--- src/rtl/fp_pkg.sv ---
// fp_pkg: shared IEEE-754 single-precision constants and the FSM state type
// for fp_dot_accumulator and mac_unit. No ports.
package fp_pkg;

  localparam int FP_W  = 32;
  localparam int EXP_W = 8;
  localparam int MAN_W = 23;

  localparam logic [FP_W-1:0]  FP_ZERO  = 32'h0000_0000;
  localparam logic [FP_W-1:0]  FP_QNAN  = 32'h7FC0_0000;
  localparam logic [EXP_W-1:0] EXP_ONES = 8'hFF;

  typedef enum logic [1:0] {
    IDLE  = 2'd0,
    ACCUM = 2'd1,
    DONE  = 2'd2
  } state_t;

endpackage

--- src/rtl/mac_unit.sv ---
// mac_unit: combinational fused single-precision y = a*b + acc, RNE, denormals flushed.
// Ports: a_i, b_i, acc_i (32b operands) -> y_o (32b result).
module mac_unit
  import fp_pkg::*;
(
  input  logic [FP_W-1:0] a_i,
  input  logic [FP_W-1:0] b_i,
  input  logic [FP_W-1:0] acc_i,
  output logic [FP_W-1:0] y_o
);

  // Right shift that folds every lost bit into the LSB (sticky).
  function automatic logic [51:0] shr_st(
    input logic [51:0] v,
    input logic [11:0] d
  );
    logic [51:0] m;
    if (d >= 12'd52) begin
      shr_st = {51'b0, |v};
    end else begin
      m      = (52'b1 << d) - 52'b1;
      shr_st = (v >> d) | {51'b0, |(v & m)};
    end
  endfunction

  logic              sa, sb, sc, sp, s;
  logic [EXP_W-1:0]  ea, eb, ec;
  logic [MAN_W-1:0]  fa, fb, fc;
  logic              a_nan, b_nan, c_nan;
  logic              a_inf, b_inf, c_inf;
  logic              a_zero, b_zero, c_zero;
  logic              p_inf, p_zero;
  logic [47:0]       mp, mc;
  logic signed [11:0] xp, xc, x, e;
  logic [11:0]       d, lz;
  logic [51:0]       pa, ca, r, n;
  logic [23:0]       man;
  logic [24:0]       man_r;
  logic [MAN_W-1:0]  frac;
  logic              rnd;
  logic [FP_W-1:0]   fin;

  always_comb begin
    {sa, ea, fa} = a_i;
    {sb, eb, fb} = b_i;
    {sc, ec, fc} = acc_i;
    a_zero = (ea == '0);
    b_zero = (eb == '0);
    c_zero = (ec == '0);
    a_inf  = (ea == EXP_ONES) && (fa == '0);
    b_inf  = (eb == EXP_ONES) && (fb == '0);
    c_inf  = (ec == EXP_ONES) && (fc == '0);
    a_nan  = (ea == EXP_ONES) && (fa != '0);
    b_nan  = (eb == EXP_ONES) && (fb != '0);
    c_nan  = (ec == EXP_ONES) && (fc != '0);
    sp     = sa ^ sb;
    p_inf  = a_inf | b_inf;
    p_zero = a_zero | b_zero;

    // Both significands carry LSB weight 2^(x-127-46).
    mp = {24'b0, 1'b1, fa} * {24'b0, 1'b1, fb};
    xp = $signed({4'b0, ea}) + $signed({4'b0, eb}) - 12'sd127;
    mc = c_zero ? 48'b0 : {1'b0, 1'b1, fc, 23'b0};
    xc = c_zero ? xp : $signed({4'b0, ec});

    pa = {1'b0, mp, 3'b0};
    ca = {1'b0, mc, 3'b0};
    if (xp >= xc) begin
      x  = xp;
      d  = 12'(xp - xc);
      ca = shr_st(ca, d);
    end else begin
      x  = xc;
      d  = 12'(xc - xp);
      pa = shr_st(pa, d);
    end

    if (sp == sc) begin
      r = pa + ca;
      s = sp;
    end else if (pa >= ca) begin
      r = pa - ca;
      s = sp;
    end else begin
      r = ca - pa;
      s = sc;
    end

    lz = 12'd0;
    for (int i = 0; i < 52; i++) begin
      if (r[i]) lz = 12'(i);
    end
    n     = r << (12'd51 - lz);
    man   = n[51:28];
    rnd   = n[27] & ((|n[26:0]) | man[0]);
    man_r = {1'b0, man} + {24'b0, rnd};
    e     = x + $signed(lz) - 12'sd49;
    if (man_r[24]) begin
      e    = e + 12'sd1;
      frac = man_r[23:1];
    end else begin
      frac = man_r[22:0];
    end

    if (r == '0)
      fin = FP_ZERO;
    else if (e >= 12'sd255)
      fin = {s, EXP_ONES, {MAN_W{1'b0}}};
    else if (e <= 12'sd0)
      fin = {s, {(FP_W-1){1'b0}}};
    else
      fin = {s, e[EXP_W-1:0], frac};

    if (a_nan | b_nan | c_nan | (p_inf & p_zero)
        | (p_inf & c_inf & (sp != sc)))
      y_o = FP_QNAN;
    else if (p_inf)
      y_o = {sp, EXP_ONES, {MAN_W{1'b0}}};
    else if (c_inf)
      y_o = acc_i;
    else if (p_zero)
      y_o = c_zero ? {sp & sc, {(FP_W-1){1'b0}}} : acc_i;
    else
      y_o = fin;
  end

endmodule

--- src/rtl/fp_dot_accumulator.sv ---
// fp_dot_accumulator: streams a/b pairs through mac_unit into acc_q, emits dot product.
// Ports: start, in_valid/in_ready/in_a/in_b/in_last, out_valid/out_ready/out_data/out_count,
// busy; optional out_special when FP_DOT_SPECIAL_DETECT_EN is defined.
module fp_dot_accumulator
  import fp_pkg::*;
#(
  parameter int VEC_LEN = 8,
  parameter int CNT_W   = $clog2(VEC_LEN + 1)
) (
  input  logic             clk,
  input  logic             rst,
  input  logic             start,
  input  logic             in_valid,
  output logic             in_ready,
  input  logic [FP_W-1:0]  in_a,
  input  logic [FP_W-1:0]  in_b,
  input  logic             in_last,
  output logic             out_valid,
  input  logic             out_ready,
  output logic [FP_W-1:0]  out_data,
  output logic [CNT_W-1:0] out_count,
  output logic             busy
`ifdef FP_DOT_SPECIAL_DETECT_EN
  ,
  output logic             out_special
`endif
);

  localparam logic [CNT_W-1:0] CNT_LAST = CNT_W'(VEC_LEN - 1);

  state_t           state_q;
  logic [FP_W-1:0]  acc_q, acc_d;
  logic [CNT_W-1:0] cnt_q;
  logic             in_ready_q, out_valid_q;
  logic             beat;

  mac_unit u_mac (
    .a_i   (in_a),
    .b_i   (in_b),
    .acc_i (acc_q),
    .y_o   (acc_d)
  );

  assign beat = in_valid && in_ready_q;

`ifdef FP_DOT_SPECIAL_DETECT_EN
  logic spec_q, spec_hit;
  assign spec_hit = (in_a[30:23] == EXP_ONES)
                  | (in_b[30:23] == EXP_ONES)
                  | (acc_d[30:23] == EXP_ONES);
  assign out_special = spec_q;

  always_ff @(posedge clk) begin
    if (rst)
      spec_q <= 1'b0;
    else if (state_q == IDLE && start)
      spec_q <= 1'b0;
    else if (state_q == ACCUM && beat)
      spec_q <= spec_q | spec_hit;
  end
`endif

  always_ff @(posedge clk) begin
    if (rst) begin
      state_q     <= IDLE;
      acc_q       <= FP_ZERO;
      cnt_q       <= '0;
      in_ready_q  <= 1'b0;
      out_valid_q <= 1'b0;
    end else begin
      unique case (state_q)
        IDLE: begin
          if (start) begin
            acc_q      <= FP_ZERO;
            cnt_q      <= '0;
            in_ready_q <= 1'b1;
            state_q    <= ACCUM;
          end
        end
        ACCUM: begin
          if (beat) begin
            acc_q <= acc_d;
            cnt_q <= cnt_q + CNT_W'(1);
            // Hitting VEC_LEN closes the vector even without in_last.
            if (in_last || cnt_q == CNT_LAST) begin
              in_ready_q  <= 1'b0;
              out_valid_q <= 1'b1;
              state_q     <= DONE;
            end
          end
        end
        DONE: begin
          if (out_ready) begin
            out_valid_q <= 1'b0;
            state_q     <= IDLE;
          end
        end
        default: begin
          in_ready_q  <= 1'b0;
          out_valid_q <= 1'b0;
          state_q     <= IDLE;
        end
      endcase
    end
  end

  assign in_ready  = in_ready_q;
  assign out_valid = out_valid_q;
  assign out_data  = acc_q;
  assign out_count = cnt_q;
  assign busy      = (state_q != IDLE);

endmodule

--- config.mk ---
export PLATFORM = asap7
export DESIGN_NAME = fp_dot_accumulator
export DESIGN_NICKNAME = d
export VERILOG_FILES = /design/src/rtl/fp_pkg.sv /design/src/rtl/mac_unit.sv /design/src/rtl/fp_dot_accumulator.sv
export SDC_FILE = /design/constraint.sdc
export NUM_CORES = 2
export LEC_CHECK = 0
export BUFFER_PORTS_ARGS = -buffer_cell BUFx3_ASAP7_75t_R
export CORE_MARGIN = 1
export CORE_UTILIZATION = 39
export CORNER = WC
export CTS_CLUSTER_SIZE = 12
export DETAILED_ROUTE_END_ITERATION = 8
export PLACE_DENSITY_LB_ADDON = 0.1
export SYNTH_ARGS = -nofsm -noshare
export SYNTH_HDL_FRONTEND = slang
export SYNTH_SLANG_ARGS = --single-unit
--- constraint.sdc ---
# times in ps, capacitances in fF
create_clock -name clk -period 4410 [get_ports clk]
set_clock_uncertainty 15 [all_clocks]
set_input_delay 220.5 -clock clk [delete_from_list [all_inputs] [get_ports clk]]
set_output_delay 220.5 -clock clk [all_outputs]
set_load 2 [all_outputs]
==> impl_metrics.csv <==
group,metric,value,unit
run_status,status,"finished, final reports clean",
grt,grt.overflow.total,0,
clock_tree,cts.sinks,40,
clock_tree,clk_latency,71,ps
critical_path,cp.required,4445,ps
placement,place.gp.congestion,0.679,
floorplan,die_w,44.6,um
floorplan,core_area,1800,sq um
sta,tightest_slew,285,ps
synthesis,syn_inst,6709,
sta,setup_violations,0,
clock_tree,clk_path_buf_depth,2,
grt,first_global_vias,54300,
finish,instances_no_fill,6817,
grt,grt_usage,0.143,
detailed_routing,num_vias,62200,
synthesis,synth_seq_area_share,0.0165,
finish,multi_input_area,613,sq um
synthesis,ys_top_cells_by_area,"FAx1, AND2x2, INVx1",
critical_path,cp.arrival,4148,ps
placement,dpl.hpwl,20200,um
synthesis,synth_compound_area_frac,0.300,
sta,fmax,243,MHz
critical_path,startpoint_type,"input pin",
synthesis,syn_avg_cell_area,0.105,sq um
sta,period_minus_slack,4113,ps
detailed_routing,wl_m3,12700,um
synthesis,synthXorXnorAreaFrac,0.0891,
detailed_routing,drt_iter0_markers,1631,
synthesis,ys.flop_type,"DFFHQNx1",
sta,setup_tns,0,ps
finish,nFillCells,9961,
synthesis,synth_comb_area_leader,"simple AND/OR/NAND/NOR gates",
critical_path,max_stage_delay,148,ps
clock_tree,clockRootBuffer,"BUFx8",
detailed_routing,via_per_inst,9.13,
placement,placed_cells,6809,
synthesis,postSynthNetCount,7251,
detailed_routing,final_antenna_net_count,0,
sta,period_share,0.933,
synthesis,synthSimpleGateAreaFrac,0.308,
clock_tree,cts_buffers,5,
critical_path,path_common_cell,"OA21x2",
clock_tree,cts-resized-gates,0,
synthesis,yosys_register_bits,40,
synthesis,synth.yosys.warnings,1,
finish,final_nets,6965,
floorplan,die_area,1990,sq um
floorplan,io_pins,109,
synthesis,synth.distinct_cells,53,
critical_path,slowest_stage,"FAx1",
finish,final-seq-area,11.7,sq um
critical_path,crit_fanout,48,
critical_path,cp-end-kind,"flip-flop",
synthesis,synth.most_common_cell,"INVx1",
finish,drive_gt1_frac,0.382,
floorplan,rows,157,
clock_tree,cts-hold-fix-buffers,0,
synthesis,synth_top_area_share,0.136,
sta,rsz0062_at_grt,"no",
detailed_routing,wirelength,24800,um
detailed_routing,wl_m2,8830,um
sta,hold_violations,0,
synthesis,ys_async_sr_fraction,0,
synthesis,synth_area_leader_cell,"FAx1",
clock_tree,cts_setup_buffers,0,
job,maxCapViolations,0,
worst_hold_path,worstHoldPathType,"reg -> reg",
finish,syn2layout_area_growth,-1.39,%
detailed_routing,drt_first_pass_iters,4,
clock_tree,ctsHtreeMaxLevel,2,
floorplan,start_util,0.392,
detailed_routing,drc,0,
detailed_routing,dr_wl_m4,2330,um
floorplan,die_h,44.6,um
clock_tree,tritoncts,"done",
critical_path,critPathKind,"in -> reg",
synthesis,netlist_top_cells_count,"INVx1, AND2x2, FAx1, AO21x1, NAND2x1",
placement,port-buffer-count,108,
grt,grt_pass1_wl,35100,um
sta,slew_violations,0,
detailed_routing,routedWlPerCell,3.64,um
synthesis,synth_adder_area_share,0.171,
worst_hold_path,min_path_cells,3,
finish,antenna_cells,0,
clock_tree,path_clk_slew,25,ps
sta,relSlewSlack,0.108,
synthesis,synth_area,706,sq um
grt,grt_max_degree,64,
critical_path,rr_worst_depth,48,
layer usage:
layer / global-route usage / vias to the layer above / share of wire
M1: - / 21200 / -
M2: 0.322 / 36000 / 0.36
M3: 0.313 / 4455 / 0.51
M4: 0.0262 / 515 / 0.094
M5: 0.0283 / 27 / 0.033
M6: 0.000738 / 14 / 0.0010
M7: 0.00150 / - / 0.00089
path summary, 6_finish.rpt:
check          startpoint            to  slack, ps
min          out_count[2]  out_count[2]         94
min reg2reg  out_count[2]  out_count[2]         94
max reg2reg  out_data[24]  out_data[19]        825
max              in_a[14]  out_data[19]        297
layout by cell type, fill, tap and decap left out, drive strengths merged, types with 30 or more instances in the layout:
master,Yosys,routed
AO32,125,125
FA,472,472
AOI21,112,112
OA31,38,38
AO221,98,98
OA211,158,158
OR2,188,188
AO22,53,53
AOI221,55,55
XNOR2,252,252
BUF,458,172
OR4,90,90
OR5,37,37
AOI22,50,50
XOR2,140,140
AND2,884,884
AO21,460,460
NAND2,370,370
OA21,299,299
AND4,92,92
INV,1036,1037
NOR2,209,209
OR3,196,196
MAJ,186,186
DFFHQN,40,40
AOI211,46,46
AND3,228,228
OAI21,111,111
AND5,30,30
layout make-up:
| type | instances | area share |
|---|---|---|
| Tap cell | 393 | 0.0165 |
| Timing Repair Buffer | 165 | 0.0201 |
| Multi-Input combinational cell | 5175 | 0.880 |
| Inverter | 1036 | 0.0651 |
| Clock inverter | 1 | 0.000147 |
| Sequential cell | 40 | 0.0167 |
| Clock buffer | 7 | 0.00184 |
registers in the layout (all words and copies together), names as in the netlist:
signal / cells
out_data: 32
out_valid: 1
state_q: 2
out_count: 4
in_ready: 1
per-stage QoR:
step	instance area (sq um)	setup WS, ps	hold WS [ps]	utilization
after floorplan	706	790	96.7	-
after global placement	695	293	91.5	0.386
after detailed placement	695	281	92.4	0.386
after CTS	697	356	92.7	0.387
after global routing	697	202	98.2	0.387
final	697	297	93.6	0.387
cells by family after synthesis:
group | after synthesis
xor+xnor | 392
flops | 40
buf+inv | 1494
fa+ha+maj | 658
compound gates | 1746
simple gates | 2379
worst max-delay path, delay by kind of cell:
kind	cells	cell delay, ps
AND/OR/NAND/NOR	18	1186
AO/OA/AOI/OAI	25	1414
buffers and inverters	9	474
XOR/XNOR	3	241
adder cells (fa/ha/maj)	7	547
Power is not shown: default switching activity piles up to over one toggle a cycle in this logic, so the estimate is an artifact.
